This run uses the IHP SG13G2 PDK with a modified .lib file. The gates' delay, capacitance and power values were changed, so the results differ from those of the original IHP SG13G2. The other PDK files (.lef, .gds, wire RC) are unchanged.

[config.mk]
export PLATFORM = ihp-sg13g2
export DESIGN_NAME = dsp_mac_q
export DESIGN_NICKNAME = d
export VERILOG_FILES = /design/src/rtl/dsp_pkg.sv /design/src/rtl/dsp_round_sat.sv /design/src/rtl/dsp_mac_q.sv
export SDC_FILE = /design/constraint.sdc
export NUM_CORES = 2
export LEC_CHECK = 0
export BUFFER_PORTS_ARGS = -buffer_cell sg13g2_buf_2
export CORE_ASPECT_RATIO = 0.75
export CORE_MARGIN = 25
export CORE_UTILIZATION = 68
export CTS_BUF_LIST = sg13g2_buf_16
export DETAILED_ROUTE_END_ITERATION = 12
export LIB_FILES = /design/modified/sg13g2_stdcell_typ_1p20V_25C.lib
export PLACE_DENSITY = 0.83
export SYNTH_ARGS = -nofsm -noshare
export SYNTH_HDL_FRONTEND = slang
export SYNTH_SLANG_ARGS = --single-unit
[constraint.sdc]
create_clock -name clk -period 6.4 [get_ports clk]
set_clock_uncertainty 0.15 [all_clocks]
set_input_delay 0.64 -clock clk [delete_from_list [all_inputs] [get_ports clk]]
set_output_delay 0.64 -clock clk [all_outputs]
set_load 0.005 [all_outputs]
[src/rtl/dsp_pkg.sv]
// Shared widths and saturation limits for the systolic-array MAC cell.
// Limits are returned in a wide vector; callers slice to their working width.
package dsp_pkg;

  localparam int DW_DEF  = 16;
  localparam int AW_DEF  = 32;
  localparam int OW_DEF  = 16;
  localparam int SHW_DEF = 5;
  localparam int LIMW    = 128;

  function automatic logic [LIMW-1:0] smax(input int w);
    return (LIMW'(1) << (w - 1)) - LIMW'(1);
  endfunction

  // Two's complement: -2^(w-1) is the bitwise inverse of 2^(w-1)-1.
  function automatic logic [LIMW-1:0] smin(input int w);
    return ~smax(w);
  endfunction

  function automatic logic [LIMW-1:0] umax(input int w);
    return (LIMW'(1) << w) - LIMW'(1);
  endfunction

endpackage

[src/rtl/dsp_round_sat.sv]
// Combinational round/shift/clamp from IW to OW bits with a clamp flag.
// Used with shift=0 for the accumulator clamp and with the user shift at the output.
module dsp_round_sat
  import dsp_pkg::*;
#(
  parameter int IW  = 33,
  parameter int OW  = 16,
  parameter int SHW = 5
) (
  input  logic [IW-1:0]  i_val,
  input  logic [SHW-1:0] i_shift,
  input  logic           i_rnd,
  input  logic           i_uns,
  output logic [OW-1:0]  o_val,
  output logic           o_clamp
);

  // One guard bit so a rounding carry is clamped instead of wrapping.
  localparam int EW = IW + 1;
  localparam logic [LIMW-1:0] L_SMAX = smax(OW);
  localparam logic [LIMW-1:0] L_SMIN = smin(OW);
  localparam logic [LIMW-1:0] L_UMAX = umax(OW);

  logic [EW-1:0]        w_ext;
  logic [EW-1:0]        w_rnd_add;
  logic [EW-1:0]        w_sum;
  logic signed [EW-1:0] w_ashr;
  logic [EW-1:0]        w_shifted;
  logic [EW-1:0]        w_smax;
  logic [EW-1:0]        w_smin;
  logic [EW-1:0]        w_umax;

  assign w_smax    = L_SMAX[EW-1:0];
  assign w_smin    = L_SMIN[EW-1:0];
  assign w_umax    = L_UMAX[EW-1:0];
  assign w_ext     = {(i_uns ? 1'b0 : i_val[IW-1]), i_val};
  assign w_rnd_add = (i_rnd && (i_shift != '0)) ? (EW'(1) << (i_shift - 1'b1)) : '0;
  assign w_sum     = w_ext + w_rnd_add;
  assign w_ashr    = $signed(w_sum) >>> i_shift;
  assign w_shifted = i_uns ? (w_sum >> i_shift) : w_ashr;

  always_comb begin
    o_clamp = 1'b0;
    o_val   = w_shifted[OW-1:0];
    if (i_uns) begin
      if (w_shifted > w_umax) begin
        o_clamp = 1'b1;
        o_val   = w_umax[OW-1:0];
      end
    end else if ($signed(w_shifted) > $signed(w_smax)) begin
      o_clamp = 1'b1;
      o_val   = w_smax[OW-1:0];
    end else if ($signed(w_shifted) < $signed(w_smin)) begin
      o_clamp = 1'b1;
      o_val   = w_smin[OW-1:0];
    end
  end

endmodule

[src/rtl/dsp_mac_q.sv]
// Systolic-array PE MAC: enable-driven A/B, product and accumulator registers,
// with a Q-format shift/round/saturate output stage published on drain.
module dsp_mac_q
  import dsp_pkg::*;
#(
  parameter int DW  = DW_DEF,
  parameter int AW  = AW_DEF,
  parameter int OW  = OW_DEF,
  parameter int SHW = SHW_DEF
) (
  input  logic           clk,
  input  logic           rst,
  input  logic [DW-1:0]  a_value,
  input  logic [DW-1:0]  b_value,
  input  logic           aen,
  input  logic           ben,
  input  logic           men,
  input  logic           sen,
  input  logic           sreset,
  input  logic           uns,
  input  logic [SHW-1:0] shift,
  input  logic           rnd,
  output logic           sat_acc,
  output logic           sat,
  output logic [OW-1:0]  s_out,
  output logic           s_valid
);

  logic [DW-1:0]  r_a;
  logic [DW-1:0]  r_b;
  logic [AW:0]    r_prod;
  logic [AW-1:0]  r_acc;
  logic           r_sat_acc;
  logic           r_sat;
  logic [OW-1:0]  r_s_out;
  logic           r_s_valid;

  logic signed [2*DW-1:0] w_prod_s;
  logic [2*DW-1:0]        w_prod_u;
  logic [AW:0]            w_prod_ext;
  logic [AW:0]            w_acc_ext;
  logic [AW:0]            w_sum;
  logic [AW-1:0]          w_acc_next;
  logic                   w_acc_clamp;
  logic [AW-1:0]          w_drain;
  logic [AW:0]            w_drain_ext;
  logic [OW-1:0]          w_out;
  logic                   w_out_clamp;

  assign w_prod_s   = $signed(r_a) * $signed(r_b);
  assign w_prod_u   = r_a * r_b;
  assign w_prod_ext = uns ? {{(AW+1-2*DW){1'b0}}, w_prod_u}
                          : {{(AW+1-2*DW){w_prod_s[2*DW-1]}}, w_prod_s};

  assign w_acc_ext  = {(uns ? 1'b0 : r_acc[AW-1]), r_acc};
  assign w_sum      = w_acc_ext + r_prod;

  dsp_round_sat #(.IW(AW+1), .OW(AW), .SHW(SHW)) u_acc_sat (
    .i_val   (w_sum),
    .i_shift ('0),
    .i_rnd   (1'b0),
    .i_uns   (uns),
    .o_val   (w_acc_next),
    .o_clamp (w_acc_clamp)
  );

  // A drain coinciding with sen publishes the freshly accumulated value.
  assign w_drain     = sen ? w_acc_next : r_acc;
  assign w_drain_ext = {(uns ? 1'b0 : w_drain[AW-1]), w_drain};

  dsp_round_sat #(.IW(AW+1), .OW(OW), .SHW(SHW)) u_out_sat (
    .i_val   (w_drain_ext),
    .i_shift (shift),
    .i_rnd   (rnd),
    .i_uns   (uns),
    .o_val   (w_out),
    .o_clamp (w_out_clamp)
  );

  always_ff @(posedge clk) begin
    if (rst) begin
      r_a       <= '0;
      r_b       <= '0;
      r_prod    <= '0;
      r_acc     <= '0;
      r_sat_acc <= 1'b0;
      r_sat     <= 1'b0;
      r_s_out   <= '0;
      r_s_valid <= 1'b0;
    end else begin
      if (aen) r_a <= a_value;
      if (ben) r_b <= b_value;
      if (men) r_prod <= w_prod_ext;
      r_s_valid <= sreset;
      if (sreset) begin
        r_s_out   <= w_out;
        r_sat     <= r_sat_acc | (sen & w_acc_clamp) | w_out_clamp;
        r_acc     <= '0;
        r_sat_acc <= 1'b0;
      end else if (sen) begin
        r_acc <= w_acc_next;
        if (w_acc_clamp) r_sat_acc <= 1'b1;
      end
    end
  end

  assign sat_acc = r_sat_acc;
  assign sat     = r_sat;
  assign s_out   = r_s_out;
  assign s_valid = r_s_valid;

endmodule

[ihp-sg13g2_excerpts/config.mk]
# Some lines of ihp-sg13g2/config.mk
# The design's config.mk overrides what is set with ?=.
export DONT_USE_CELLS += \
sg13g2_lgcp_1 \
sg13g2_sighold \
sg13g2_slgcp_1 \
sg13g2_dfrbp_2
export IO_PLACER_V ?= Metal2
export IO_PLACER_H ?= Metal3
export MIN_ROUTING_LAYER    ?= Metal2
export MAX_ROUTING_LAYER    ?= Metal5
[ihp-sg13g2_excerpts/tech.lef]
# Some lines of ihp-sg13g2/lef/sg13g2_tech.lef
LAYER Metal1
  TYPE ROUTING ;
  DIRECTION HORIZONTAL ;
  PITCH 0.42 ;
  WIDTH 0.16 ;
END Metal1
LAYER Metal2
  TYPE ROUTING ;
  DIRECTION VERTICAL ;
  PITCH 0.48 ;
  WIDTH 0.20 ;
END Metal2
LAYER Metal3
  TYPE ROUTING ;
  DIRECTION HORIZONTAL ;
  PITCH 0.42 ;
  WIDTH 0.20 ;
END Metal3
LAYER Metal4
  TYPE ROUTING ;
  DIRECTION VERTICAL ;
  PITCH 0.48 ;
  WIDTH 0.20 ;
END Metal4
LAYER Metal5
  TYPE ROUTING ;
  DIRECTION HORIZONTAL ;
  PITCH 0.42 ;
  WIDTH 0.20 ;
END Metal5
# Some lines of ihp-sg13g2/lef/sg13g2_stdcell.lef
SITE CoreSite
  CLASS CORE ;
  SIZE 0.48 BY 3.78 ;
END CoreSite
[ihp-sg13g2_excerpts/setRC.tcl]
# Some lines of ihp-sg13g2/setRC.tcl
# Resistance in kohm and capacitance in pF, per um of wire. Final timing uses extracted values instead.
set_layer_rc -layer Metal2 -resistance 2.53519E-03 -capacitance 1.69121E-04
set_layer_rc -layer Metal3 -resistance 1.54329E-03 -capacitance 1.82832E-04
set_layer_rc -layer Metal4 -resistance 6.31424E-04 -capacitance 1.66454E-04
set_layer_rc -layer Metal5 -resistance 6.84051E-04 -capacitance 8.57431E-05
set_wire_rc -signal -resistance 2.07259E-03 -capacitance 1.73072E-04
set_wire_rc -clock -resistance 2.48603E-03 -capacitance 1.44812E-04
[ihp-sg13g2_excerpts/modified/cells.lib]
/* modified .lib: these are not the original PDK's values */
/* Excerpt of the modified library that the flow read. It holds, for a selection of cell families,
   the type with the most instances after synthesis. It also covers part of the worst setup path
   after layout. Some of that path's arcs have their delay table, with only the index points near
   the path's slews and loads. Where several tables fit an arc's edges, the slowest sets its delay;
   tables that set no delay on this path are left out. The other tables are samples, cut to their
   first index points. Everything else is left out. */
/* /design/modified/sg13g2_stdcell_typ_1p20V_25C.lib (modified) */
library (sg13g2_stdcell_typ_1p20V_25C) {
  delay_model : table_lookup;
  capacitive_load_unit (1,pf);
  leakage_power_unit : "1pW";
  time_unit : "1ns";
  voltage_unit : "1V";
  input_threshold_pct_fall : 50;
  input_threshold_pct_rise : 50;
  nom_voltage : 1.2;
  output_threshold_pct_fall : 50;
  output_threshold_pct_rise : 50;
  slew_lower_threshold_pct_fall : 20;
  slew_lower_threshold_pct_rise : 20;
  slew_upper_threshold_pct_fall : 80;
  slew_upper_threshold_pct_rise : 80;
  power_lut_template (POWER_7x7ds1) {
    variable_1 : input_transition_time;
    variable_2 : total_output_net_capacitance;
  }
  lu_table_template (TIMING_DELAY_7x7ds1) {
    variable_1 : input_net_transition;
    variable_2 : total_output_net_capacitance;
  }
  power_lut_template (passive_POWER_7x1ds1) {
    variable_1 : input_transition_time;
  }
  cell (sg13g2_a21oi_1) {
    area : 9.072;
    cell_leakage_power : 135.083;
    pin (Y) {
      direction : "output";
      function : "!((A1*A2)+B1)";
    }
    pin (A1) {
      direction : "input";
      capacitance : 0.00373726;
    }
    pin (A2) {
      direction : "input";
      capacitance : 0.00378137;
    }
    pin (B1) {
      direction : "input";
      capacitance : 0.00356908;
    }
  }
  cell (sg13g2_a221oi_1) {
    area : 14.5152;
    pin (Y) {
      direction : "output";
      function : "!((A1*A2)+(B1*B2)+C1)";
      timing () {
        related_pin : "A1";
        timing_sense : negative_unate;
        timing_type : combinational;
        when : "(A2 * B1 * !B2 * !C1)";
        cell_rise (TIMING_DELAY_7x7ds1) {
          index_1 ("0.0186, 0.0966");
          index_2 ("0.001, 0.0234, 0.039");
          values ( \
            "0.10679, 0.30735, 0.444921", \
            "0.135137, 0.3378, 0.475713" \
          );
        }
      }
    }
    pin (A1) {
      direction : "input";
      capacitance : 0.00367852;
    }
    pin (A2) {
      direction : "input";
      capacitance : 0.00372306;
    }
    pin (B1) {
      direction : "input";
      capacitance : 0.00362642;
    }
    pin (B2) {
      direction : "input";
      capacitance : 0.00374553;
    }
    pin (C1) {
      direction : "input";
      capacitance : 0.00354132;
    }
  }
  cell (sg13g2_and2_1) {
    area : 9.072;
    cell_leakage_power : 302.742;
    pin (X) {
      direction : "output";
      function : "(A*B)";
      timing () {
        related_pin : "A";
        timing_sense : positive_unate;
        timing_type : combinational;
        cell_fall (TIMING_DELAY_7x7ds1) {
          index_1 ("0.0966, 0.174");
          index_2 ("0.0234, 0.039, 0.0648");
          values ( \
            "0.132524, 0.164083, 0.215794", \
            "0.15279, 0.184535, 0.23627" \
          );
        }
      }
    }
    pin (A) {
      direction : "input";
      capacitance : 0.00277139;
    }
    pin (B) {
      direction : "input";
      capacitance : 0.00276437;
    }
  }
  cell (sg13g2_buf_1) {
    area : 7.2576;
    cell_leakage_power : 142.309;
    pin (X) {
      direction : "output";
      function : "A";
      timing () {
        related_pin : "A";
        timing_sense : positive_unate;
        timing_type : combinational;
        cell_rise (TIMING_DELAY_7x7ds1) {
          index_1 ("0.0186, 0.0966");
          index_2 ("0.001, 0.0234");
          values ( \
            "0.0521859, 0.121081", \
            "0.087123, 0.156689" \
          );
        }
      }
    }
    pin (A) {
      direction : "input";
      capacitance : 0.00303294;
    }
  }
  cell (sg13g2_dfrbpq_1) {
    area : 48.9888;
    cell_leakage_power : 995.506;
    pin (Q) {
      direction : "output";
      function : "IQ";
      timing () {
        related_pin : "CLK";
        timing_sense : non_unate;
        timing_type : rising_edge;
        cell_rise (TIMING_DELAY_7x7ds1) {
          index_1 ("0.0186, 0.0966, 0.174");
          index_2 ("0.0234, 0.039, 0.0648");
          values ( \
            "0.208263, 0.24898, 0.316537", \
            "0.24412, 0.284946, 0.352167", \
            "0.268135, 0.308951, 0.376162" \
          );
        }
      }
    }
    pin (CLK) {
      direction : "input";
      capacitance : 0.00312974;
      internal_power () {
        rise_power (passive_POWER_7x1ds1) {
          index_1 ("0.0186, 0.0966");
          values ( \
            "0.0133666, 0.0128992" \
          );
        }
      }
    }
    pin (D) {
      direction : "input";
      capacitance : 0.00160417;
    }
    pin (RESET_B) {
      direction : "input";
      capacitance : 0.00574793;
    }
    ff (IQ,IQN) {
      clear : "RESET_B'";
      clocked_on : "CLK";
      next_state : "D";
    }
  }
  cell (sg13g2_inv_1) {
    area : 5.4432;
    cell_leakage_power : 100.805;
    pin (Y) {
      direction : "output";
      function : "!(A)";
      timing () {
        related_pin : "A";
        timing_sense : negative_unate;
        timing_type : combinational;
        cell_rise (TIMING_DELAY_7x7ds1) {
          index_1 ("0.0186, 0.0966, 0.174");
          index_2 ("0.001, 0.0234, 0.039");
          values ( \
            "0.0148066, 0.0611258, 0.0922586", \
            "0.02868, 0.0917129, 0.124086", \
            "0.0356107, 0.115942, 0.152091" \
          );
        }
      }
    }
    pin (A) {
      direction : "input";
      capacitance : 0.00289612;
    }
  }
  cell (sg13g2_mux2_1) {
    area : 18.144;
    cell_leakage_power : 359.655;
    pin (X) {
      direction : "output";
      function : "(!S*A0)+(S*A1)";
      timing () {
        related_pin : "A0";
        timing_sense : positive_unate;
        timing_type : combinational;
        cell_rise (TIMING_DELAY_7x7ds1) {
          index_1 ("0.0186, 0.0966, 0.174");
          index_2 ("0.001, 0.0234");
          values ( \
            "0.0489904, 0.092782", \
            "0.0710123, 0.11501", \
            "0.0859981, 0.13055" \
          );
        }
      }
    }
    pin (A0) {
      direction : "input";
      capacitance : 0.00386496;
    }
    pin (A1) {
      direction : "input";
      capacitance : 0.00400961;
    }
    pin (S) {
      direction : "input";
      capacitance : 0.00701993;
    }
  }
  cell (sg13g2_nand2_1) {
    area : 7.2576;
    cell_leakage_power : 147.055;
    pin (Y) {
      direction : "output";
      function : "!(A*B)";
      internal_power () {
        related_pin : "B";
        rise_power (POWER_7x7ds1) {
          index_1 ("0.0186, 0.0966, 0.174");
          index_2 ("0.001, 0.0234");
          values ( \
            "0.00182224, 0.00196007", \
            "0.00167973, 0.0018329", \
            "0.00178841, 0.00177529" \
          );
        }
      }
    }
    pin (A) {
      direction : "input";
      capacitance : 0.00314566;
    }
    pin (B) {
      direction : "input";
      capacitance : 0.00324615;
    }
  }
  cell (sg13g2_nand2b_1) {
    area : 9.072;
    pin (Y) {
      direction : "output";
      function : "!(!A_N*B)";
      timing () {
        related_pin : "A_N";
        timing_sense : positive_unate;
        timing_type : combinational;
        cell_fall (TIMING_DELAY_7x7ds1) {
          index_1 ("0.0186, 0.0966");
          index_2 ("0.001, 0.0234");
          values ( \
            "0.0438552, 0.11108", \
            "0.0664007, 0.134041" \
          );
        }
      }
    }
    pin (A_N) {
      direction : "input";
      capacitance : 0.00244398;
    }
    pin (B) {
      direction : "input";
      capacitance : 0.00329765;
    }
  }
  cell (sg13g2_nor2_1) {
    area : 7.2576;
    cell_leakage_power : 99.5082;
    pin (Y) {
      direction : "output";
      function : "!(A+B)";
      timing () {
        related_pin : "A";
        timing_sense : negative_unate;
        timing_type : combinational;
        cell_fall (TIMING_DELAY_7x7ds1) {
          index_1 ("0.0186, 0.0966, 0.174");
          index_2 ("0.039, 0.0648, 0.108");
          values ( \
            "0.102356, 0.154815, 0.242566", \
            "0.14759, 0.200976, 0.288735", \
            "0.185887, 0.243858, 0.333873" \
          );
        }
      }
    }
    pin (A) {
      direction : "input";
      capacitance : 0.00343597;
    }
    pin (B) {
      direction : "input";
      capacitance : 0.00329854;
    }
  }
  cell (sg13g2_o21ai_1) {
    area : 9.072;
    cell_leakage_power : 214.022;
    pin (Y) {
      direction : "output";
      function : "!((A1+A2)*B1)";
      timing () {
        related_pin : "A1";
        timing_sense : negative_unate;
        timing_type : combinational;
        cell_rise (TIMING_DELAY_7x7ds1) {
          index_1 ("0.0186, 0.0966, 0.174");
          index_2 ("0.001, 0.0234");
          values ( \
            "0.0541416, 0.181138", \
            "0.0772321, 0.207386", \
            "0.092246, 0.22985" \
          );
        }
      }
    }
    pin (A1) {
      direction : "input";
      capacitance : 0.00461902;
    }
    pin (A2) {
      direction : "input";
      capacitance : 0.00457662;
    }
    pin (B1) {
      direction : "input";
      capacitance : 0.00439719;
    }
  }
  cell (sg13g2_or2_1) {
    area : 9.072;
    cell_leakage_power : 194.173;
    pin (X) {
      direction : "output";
      function : "(A+B)";
      timing () {
        related_pin : "A";
        timing_sense : positive_unate;
        timing_type : combinational;
        cell_fall (TIMING_DELAY_7x7ds1) {
          index_1 ("0.0966, 0.174, 0.3294");
          index_2 ("0.001, 0.0234");
          values ( \
            "0.0927869, 0.142544", \
            "0.108372, 0.159408", \
            "0.130975, 0.184608" \
          );
        }
      }
    }
    pin (A) {
      direction : "input";
      capacitance : 0.00288844;
    }
    pin (B) {
      direction : "input";
      capacitance : 0.00268763;
    }
  }
  cell (sg13g2_tiehi) {
    area : 7.2576;
    cell_leakage_power : 64.4534;
    pin (L_HI) {
      direction : "output";
      function : "1";
    }
  }
  cell (sg13g2_xnor2_1) {
    area : 14.5152;
    cell_leakage_power : 223.982;
    pin (Y) {
      direction : "output";
      function : "!(A^B)";
      internal_power () {
        related_pin : "B";
        rise_power (POWER_7x7ds1) {
          index_1 ("0.0186, 0.0966");
          index_2 ("0.001, 0.0234");
          values ( \
            "0.00723874, 0.00720866", \
            "0.0069319, 0.00707536" \
          );
        }
      }
    }
    pin (A) {
      direction : "input";
      capacitance : 0.00826403;
    }
    pin (B) {
      direction : "input";
      capacitance : 0.00747982;
    }
  }
  cell (sg13g2_xor2_1) {
    area : 14.5152;
    pin (X) {
      direction : "output";
      function : "(A^B)";
      timing () {
        related_pin : "B";
        timing_sense : positive_unate;
        timing_type : combinational;
        when : "!A";
        cell_fall (TIMING_DELAY_7x7ds1) {
          index_1 ("0.174, 0.3294, 0.6408");
          index_2 ("0.001, 0.0234");
          values ( \
            "0.132099, 0.195384", \
            "0.161931, 0.228306", \
            "0.20123, 0.274357" \
          );
        }
      }
    }
    pin (A) {
      direction : "input";
      capacitance : 0.00844555;
    }
    pin (B) {
      direction : "input";
      capacitance : 0.00754935;
    }
  }
}
# results with the modified .lib
# Word level (Yosys, flattened, before mapping)
# Cells that the tools add are included.
totals:
  in_bits: 46
  wordCells: 53
  ff_bits: 116
  out_inout_bits: 19
op_classes:
  mul: 2
  shift: 3
  n_reduce_logical: 4
  n_bitwise: 3
  add_sub_neg: 3
  muxes: 24
  order_cmp: 6
op_table:
  columns: ["op", "count"]
  rows:
  - ["$mux W32", 5]
  - ["$gt A34 B16 Y1 const B", 2]
  - ["$gt A34 B32 Y1 const B", 2]
  - ["$mux W34", 2]
  - ["$mul A16 B16 Y32", 2]
  - ["$mux W16", 4]
  - ["$add A34 B34 Y34", 1]
  - ["$lt A34 B16 Y1 const B", 1]
  - ["$lt A34 B32 Y1 const B", 1]
  - ["$shl A1 B5 Y34 const A", 1]
  - ["$shr A34 B5 Y34", 1]
  - ["$sshr A34 B5 Y34", 1]
  - ["$add A33 B33 Y33", 1]
  - ["$mux W33", 1]
  - ["$mux W1", 12]
  - ["$reduce_bool A5 Y1", 1]
  - ["$sub A5 B1 Y5 const B", 1]
  - ["$or A1 B1 Y1", 2]
  - ["$reduce_and A2 Y1", 1]
  - ["$reduce_or A2 Y1", 1]
  - ["$and A1 B1 Y1", 1]
  - ["$logic_and A1 B1 Y1", 1]

# Depth between registers and ports, before layout
logic_depth:
  ltp_word: 18
  depth_mapped: 49
  mapped_depth_nobuf: 33

# By module
# Synthesis repeated with hierarchy kept, for this count alone.
hier_totals:
  cells_unflattened: 6988
  hier_area_um2: 75708.4
by_module_without_submodules:
  columns: ["mod", "cells_per_inst", "seq_area_each_um2", "instances", "area_each_um2"]
  rows:
  - ["dsp_mac_q", 4364, 5682.7, 1, 47929.3]
  - ["dsp_round_sat at u_out_sat", 1404, 0.0, 1, 15195.7]
  - ["dsp_round_sat at u_acc_sat", 1220, 0.0, 1, 12583.4]

# Worst setup path after synthesis
# Ideal clock, no wire load.
synth_path:
  path_kind: "reg-to-reg"
  start: "reg r_b[5]"
  end: "reg r_prod[30]"
  arrival_ps: 4869
  n_path_buf: 4
  setup_time_ps: 117
  path_stages_with_launch: 38
  period_less_slack_ps: 5136
  required_time_ps: 6133
  path_slack_ps: 1264
  cell_sequence: "dfrbpq_1 buf_2 nand2_1 xor2_1 xnor2_1 xnor2_1 xnor2_1 xnor2_1 xnor2_1 xnor2_1 xnor2_1 nor4_2 o21ai_1 a221oi_1 a21o_2 a21oi_2 o21ai_1 buf_4 [... 2 more ...] a21oi_2 a21oi_1 o21ai_1 a221oi_1 buf_2 a221oi_1 nor3_2 o21ai_1 a21o_2 a21oi_2 o21ai_1 buf_4 a22oi_1 o21ai_1 a22oi_1 xnor2_1 a21oi_1 o21ai_1"
synth_via:
  elab_chain_cells: 2
  word_cells_on_any_way: 3
  cone_classes: "mul (2); mux (1)"
synth_lines:
  columns: ["element", "line", "source"]
  rows:
  - ["from (decl)", "dsp_mac_q.sv:30", "logic [DW-1:0] r_b;"]
  - ["from (signal assigned)", "dsp_mac_q.sv:92", "if (ben) r_b <= b_value;"]
  - ["$mul A16 B16 Y32 (on tied branches)", "dsp_mac_q.sv:50, dsp_mac_q.sv:51", null]
  - ["$mux W33 *", "dsp_mac_q.sv:52", "assign w_prod_ext = uns ? {{(AW+1-2*DW){1'b0}}, w_prod_u}"]
  - ["to (signal assigned)", "dsp_mac_q.sv:93", "if (men) r_prod <= w_prod_ext;"]
  - ["to (decl)", "dsp_mac_q.sv:31", "logic [AW:0] r_prod;"]
# Every way passes the cells marked *; elsewhere a longest branch is shown, timed or not.
# A chain may end at the register's enable or synchronous reset.

# Worst setup path in the final report
layout_path:
  start: "reg r_acc[0]"
  end: "reg r_s_out[6] (netlist: s_out[6])"
layout_via:
  elab_chain_cells: 16
  word_cells_on_any_way: 23
  cone_classes: "add/sub (2); order compare (6); shift (2); mux (13)"
layout_lines:
  columns: ["element", "line", "source"]
  rows:
  - ["from (decl)", "dsp_mac_q.sv:32", "logic [AW-1:0] r_acc;"]
  - ["from (signal assigned)", "dsp_mac_q.sv:101", "r_acc <= w_acc_next;"]
  - ["$add A33 B33 Y33", "dsp_mac_q.sv:56", "assign w_sum = w_acc_ext + r_prod;"]
  - ["$mux W1", "dsp_round_sat.sv:36", "assign w_ext = {(i_uns ? 1'b0 : i_val[IW-1]), i_val};"]
  - ["$lt A34 B32 Y1", "dsp_round_sat.sv:53", "end else if ($signed(w_shifted) < $signed(w_smin)) begin"]
  - ["$mux W32", "dsp_round_sat.sv:53", null]
  - ["$mux W32", "dsp_round_sat.sv:50", "end else if ($signed(w_shifted) > $signed(w_smax)) begin"]
  - ["$mux W32", "dsp_round_sat.sv:45", "if (i_uns) begin"]
  - ["$mux W32 *", null, null]
  - ["$mux W1", "dsp_mac_q.sv:69", "assign w_drain_ext = {(uns ? 1'b0 : w_drain[AW-1]), w_drain};"]
  - ["$mux W1", "dsp_round_sat.sv:36", null]
  - ["$add A34 B34 Y34 *", "dsp_round_sat.sv:38", "assign w_sum = w_ext + w_rnd_add;"]
  - ["$sshr A34 B5 Y34 or $shr A34 B5 Y34 (tied branches)", "dsp_round_sat.sv:39, dsp_round_sat.sv:40", null]
  - ["$mux W34 *", "dsp_round_sat.sv:40", "assign w_shifted = i_uns ? (w_sum >> i_shift) : w_ashr;"]
  - ["$lt A34 B16 Y1", "dsp_round_sat.sv:53", null]
  - ["$mux W16", "dsp_round_sat.sv:53", null]
  - ["$mux W16", "dsp_round_sat.sv:50", null]
  - ["$mux W16 *", "dsp_round_sat.sv:45", null]
  - ["to (signal assigned)", "dsp_mac_q.sv:96", "r_s_out <= w_out;"]
  - ["to (decl)", "dsp_mac_q.sv:35", "logic [OW-1:0] r_s_out;"]
# Marks and branches as above.

# The excerpt's cells in the synthesized netlist
synth_cell_usage:
  columns: ["cell_type", "count", "area_um2"]
  rows:
  - ["nand2_1", 757, 5494.0]
  - ["xnor2_1", 648, 9405.8]
  - ["nor2_1", 555, 4028.0]
  - ["o21ai_1", 522, 4735.6]
  - ["a21oi_1", 451, 4091.5]
  - ["buf_1", 414, 3004.6]
  - ["xor2_1", 215, 3120.8]
  - ["and2_1", 171, 1551.3]
  - ["inv_1", 161, 876.4]
  - ["nand2b_1", 156, 1415.2]
  - ["dfrbpq_1", 116, 5682.7]
  - ["or2_1", 115, 1043.3]
  - ["a221oi_1", 76, 1103.2]
  - ["mux2_1", 55, 997.9]
  - ["tiehi", 1, 7.3]
  - ["other types (21)", 737, 8105.0]
  - ["all cells", 5150, 54662.5]

# Slew, load and delay along the final worst setup path
# Loads are pin plus wire capacitance. Wire resistance can move a delay away from a plain table lookup.
layout_path_start:
  path_kind: "reg-to-reg"
  launch_clock_arrival_ns: 0.3429
layout_arcs:
  columns: ["cell_type", "arc", "edge_in_out", "input_wire_delay_ns", "input_transition_ns", "load_cap_pF", "cell_delay_ns"]
  rows:
  - ["dfrbpq_1", "CLK to Q", "rise to rise", 0.0000, 0.0219, 0.0329, 0.2344]
  - ["a22oi_1", "A2 to Y", "rise to fall", 0.0002, 0.1305, 0.0116, 0.1384]
  - ["or3_1", "C to X", "fall to fall", 0.0002, 0.1055, 0.0146, 0.1443]
  - ["a21oi_1", "A2 to Y", "fall to rise", 0.0002, 0.0529, 0.0106, 0.1248]
  - ["a221oi_1", "C1 to Y", "rise to fall", 0.0001, 0.1119, 0.0070, 0.0737]
  - ["o21ai_1", "A1 to Y", "fall to rise", 0.0001, 0.1037, 0.0219, 0.2004]
  - ["a21o_1", "B1 to X", "rise to rise", 0.0003, 0.1974, 0.0161, 0.1603]
  - ["nand3_1", "A to Y", "rise to fall", 0.0002, 0.0776, 0.0306, 0.1754]
  - ["a21o_1", "A2 to X", "fall to fall", 0.0012, 0.1906, 0.0137, 0.1948]
  - ["a21o_1", "A2 to X", "fall to fall", 0.0001, 0.0598, 0.0396, 0.2190]
  - ["a21o_1", "A2 to X", "fall to fall", 0.0004, 0.1319, 0.0412, 0.2484]
  - ["and2_1", "A to X", "fall to fall", 0.0002, 0.1378, 0.0507, 0.1980]
  - ["[... 8 more ...]", null, null, null, null, null, null]
  - ["xor2_1", "B to X", "fall to fall", 0.0003, 0.1800, 0.0074, 0.1513]
  - ["a21oi_1", "A2 to Y", "fall to rise", 0.0001, 0.1183, 0.0189, 0.1994]
  - ["a21oi_1", "A2 to Y", "rise to fall", 0.0002, 0.1814, 0.0044, 0.1108]
  - ["a221oi_1", "A1 to Y", "fall to rise", 0.0000, 0.0796, 0.0347, 0.4304]
  - ["a21oi_1", "A2 to Y", "rise to fall", 0.0012, 0.4827, 0.0098, 0.2006]
  - ["a21oi_1", "B1 to Y", "fall to rise", 0.0001, 0.1290, 0.0132, 0.1596]
  - ["and4_1", "C to X", "rise to rise", 0.0001, 0.1432, 0.0045, 0.1711]
  - ["and2_1", "B to X", "rise to rise", 0.0000, 0.0448, 0.0205, 0.1270]
  - ["nor2_1", "A to Y", "rise to fall", 0.0003, 0.0861, 0.0469, 0.1574]
  - ["or2_1", "A to X", "fall to fall", 0.0006, 0.1433, 0.0084, 0.1189]
  - ["and2_1", "B to X", "fall to fall", 0.0001, 0.0334, 0.0231, 0.1116]
  - ["nand2b_1", "A_N to Y", "fall to fall", 0.0003, 0.0710, 0.0077, 0.0791]
layout_path_end:
  arrival_ns: 6.1854
  required_time_ns: 6.4806
  path_slack_ns: 0.2953

# results with the modified .lib
==> flow_metrics.tcl <==
set metrics [dict create \
    status "finished with violations" \
    violations "max-fanout violations" \
    min_period_ns 6.10 \
    fp.coreArea_mm2 0.0791 \
    drv_fanout 1 \
    worstReg2RegStart "r_acc[0]" \
    rows 64 \
    power.leakage_uw 2.08 \
    port_buffers 64 \
    yosysMostFrequentCell "nand2_1" \
    hold_start "s_out[12]" \
    fin_crit_sh_pct 95.4 \
    clk_latency_ns 0.35 \
    grt_pass1_vias 31993 \
    avgSynthCellArea_um2 10.6 \
    gr-total-overflow 0 \
    ys_dominant_reg_cell "dfrbpq_1" \
    drive_above_1_share_pct 2.70 \
    cp_data_required_time_ns 6.48 \
    slowest_stage "a221oi_1" \
    r2r_end "s_out[6]" \
    synth-seq-cells 116 \
    cts_tree "done" \
    slew_headroom_pct 67.3 \
    initial_core_util_pct 69.1 \
    ios 65 \
    hold_buffers 0 \
    cts_root_buffer "buf_16" \
    holdWs_ns 0.118 \
    wl_per_cell_um 24.5 \
    synth_top_area_share_pct 17.2 \
    drt-initial-drc-count 2848 \
    wirelength_um 128000 \
    placed_area_mm2 0.0544 \
    whs_endpoint "s_out[12]" \
    drcViolationCount 0 \
    worst_ep_arrival_time_ns 6.19 \
    grt_pass1_wl_um 201000 \
    reg2reg_depth 31 \
    vias 34210 \
    die_h_um 296 \
    peakVddDrop_mv 9.94 \
    clkTransAtPathRegs_ns 0.02 \
    synth_top_area_cell "xnor2_1" \
    avgViaCountPerCell 6.56 \
    synthTopCellsByCount "nand2_1 (757), xnor2_1 (648), nor2_1 (555)" \
    htreeDepth 5 \
    setup_slack_ns 0.295 \
    ant_nets 0 \
    syn_to_final_growth_pct 4.05 \
    powerDensity_mw_per_mm2 84.6 \
    critPathMaxFanout 8 \
    syn_area_mm2 0.0547 \
    finalHoldViolCount 0 \
    netlist-cell-type-count 36 \
    synth_warnings 1 \
    antenna_found_initial 0 \
    netlist_instances 5150 \
    hp-class "flip-flop to flip-flop" \
    dp_slack_ns 0.192 \
    stdcell_count 5214 \
    end_kind "flip-flop" \
    synth.area.top_cells "xnor2_1 (17%), dfrbpq_1 (10%), nand2_1 (10%)" \
    diodes 0 \
    first_pass_iters 6 \
    die_x_um 377 \
    cts_max_path_buffers 3 \
    gp_congestion 0.573 \
    grt_usage_pct 14.4 \
    holdPathStages 2 \
    cts.sinks 116 \
    cp-start-kind "flip-flop" \
    tightestPinTransition_ns 0.819 \
    fin_tns_setup_ns 0 \
    cts_made_buffers 49 \
    seq_area_frac_synth_pct 10.4 \
    slowest_delay_ns 0.43 \
    stdcell_area_mm2 0.0569 \
    drv_slew 0 \
    setup.worst_path.class "flip-flop to flip-flop" \
    num_tap_cells 0 \
    drv_cap 0 \
    layout.nets 5250 \
    fmax_mhz 164 \
    setup_viol 0 \
    dpl.hpwl_um 105000 \
    placed_cells 5123 \
    ff2ff_setup_slack_ns 0.30 \
    die_area_mm2 0.112 \
    grt_max_degree 17 \
]
-- kinds of logic (layout without fill, tap and decap cells) --
| kind of cell | after synthesis | in the layout | synth area share, % |
|---|---|---|---|
| AO/OA/AOI/OAI | 1267 | 1267 | 22.9 |
| XOR/XNOR | 863 | 863 | 22.9 |
| buffers and inverters | 645 | 594 | 8.51 |
| flip-flops | 116 | 116 | 10.4 |
| multiplexers | 61 | 61 | 2.24 |
| other | 1 | 116 | 0.0133 |
| AND/OR/NAND/NOR | 2197 | 2197 | 33.0 |
-- state kept, by name, indices dropped and copies added, names as in the netlist --
register,flops
r_prod,33
r_acc,32
r_a,16
r_b,16
s_out,16
s_valid,1
sat,1
sat_acc,1
-- layer usage --
| layer | routed length [um] | part of all wire, % | GRT usage (%) |
|---|---|---|---|
| Metal2 | 58200 | 46 | 32.8 |
| Metal3 | 59100 | 46 | 24.8 |
| Metal4 | 8850 | 6.9 | 0.557 |
| Metal5 | 1470 | 1.2 | 0.319 |
-- stage by stage --
stage          power (uW)  utilization [%]
6_report             4810             71.9
3_3_place_gp         2800             68.7
5_1_grt              5000             71.9
2_1_floorplan        2570                -
4_1_cts              4770             71.6
3_5_place_dp         2830             68.7
-- power by group --
part	internal (uW)	total (uW)	switching, uW
Sequential	1270	1330	56.9
Clock	1460	1920	463
Combinational	553	1560	1010
Total	3280	4810	1530
-- how the worst max path moves through the flow --
stage                     slack [ns]  startpoint          to  cells after the start
after floorplan                 1.26      r_b[5]  r_prod[30]                     37
after global placement          0.38      r_b[6]  r_prod[30]                     34
after detailed placement        0.19      r_b[6]  r_prod[30]                     34
after CTS                       0.13      r_b[6]  r_prod[30]                     34
after global routing           -0.03      r_b[5]  r_prod[30]                     39
final                           0.30    r_acc[0]    s_out[6]                     31
-- what timing repair did --
item | in CTS | in global routing
setup endpoints to repair | 0 | 23
gates resized for setup | 0 | 1
hold endpoints to repair | 0 | 0
setup buffers | 0 | 30
-- worst max-delay path, delay by kind of cell (launching register included) --
family / cells / cell delay [ns]
xor gates and xnor gates: 1 / 0.15
buffers and inverters: 1 / 0.17
and+or+nand+nor: 11 / 1.59
DFF: 1 / 0.23
AOI/OAI and AO/OA: 18 / 3.69
-- final cells by class --
cell class | instances | area, um2
multi-input combinational | 4388 | 44300
timing repair buffer | 372 | 2860
clock buffer | 49 | 2220
clock inverter | 12 | 65.3
fill | 4169 | 22200
tie | 116 | 842
sequential | 116 | 5680
inverter | 161 | 876
-- cell usage in the layout, fill, tap and decap left out, drive strengths merged --
master and n:
nor3 94, tiehi 116, a21oi 454, nor2b 83
inv 173, and4 8, nand4 52, or2 115
or3 16, nor4 24, and2 171, mux2 55
a21o 120, nand3b 18, nand3 109, o21ai 522
a221oi 76, nand2b 156, nand2 760, xnor2 648
buf 421, a22oi 95, and3 29, mux4 6
nor2 555, xor2 215, dfrbpq 116, or4 7
Power figures use the tool's default switching activity.
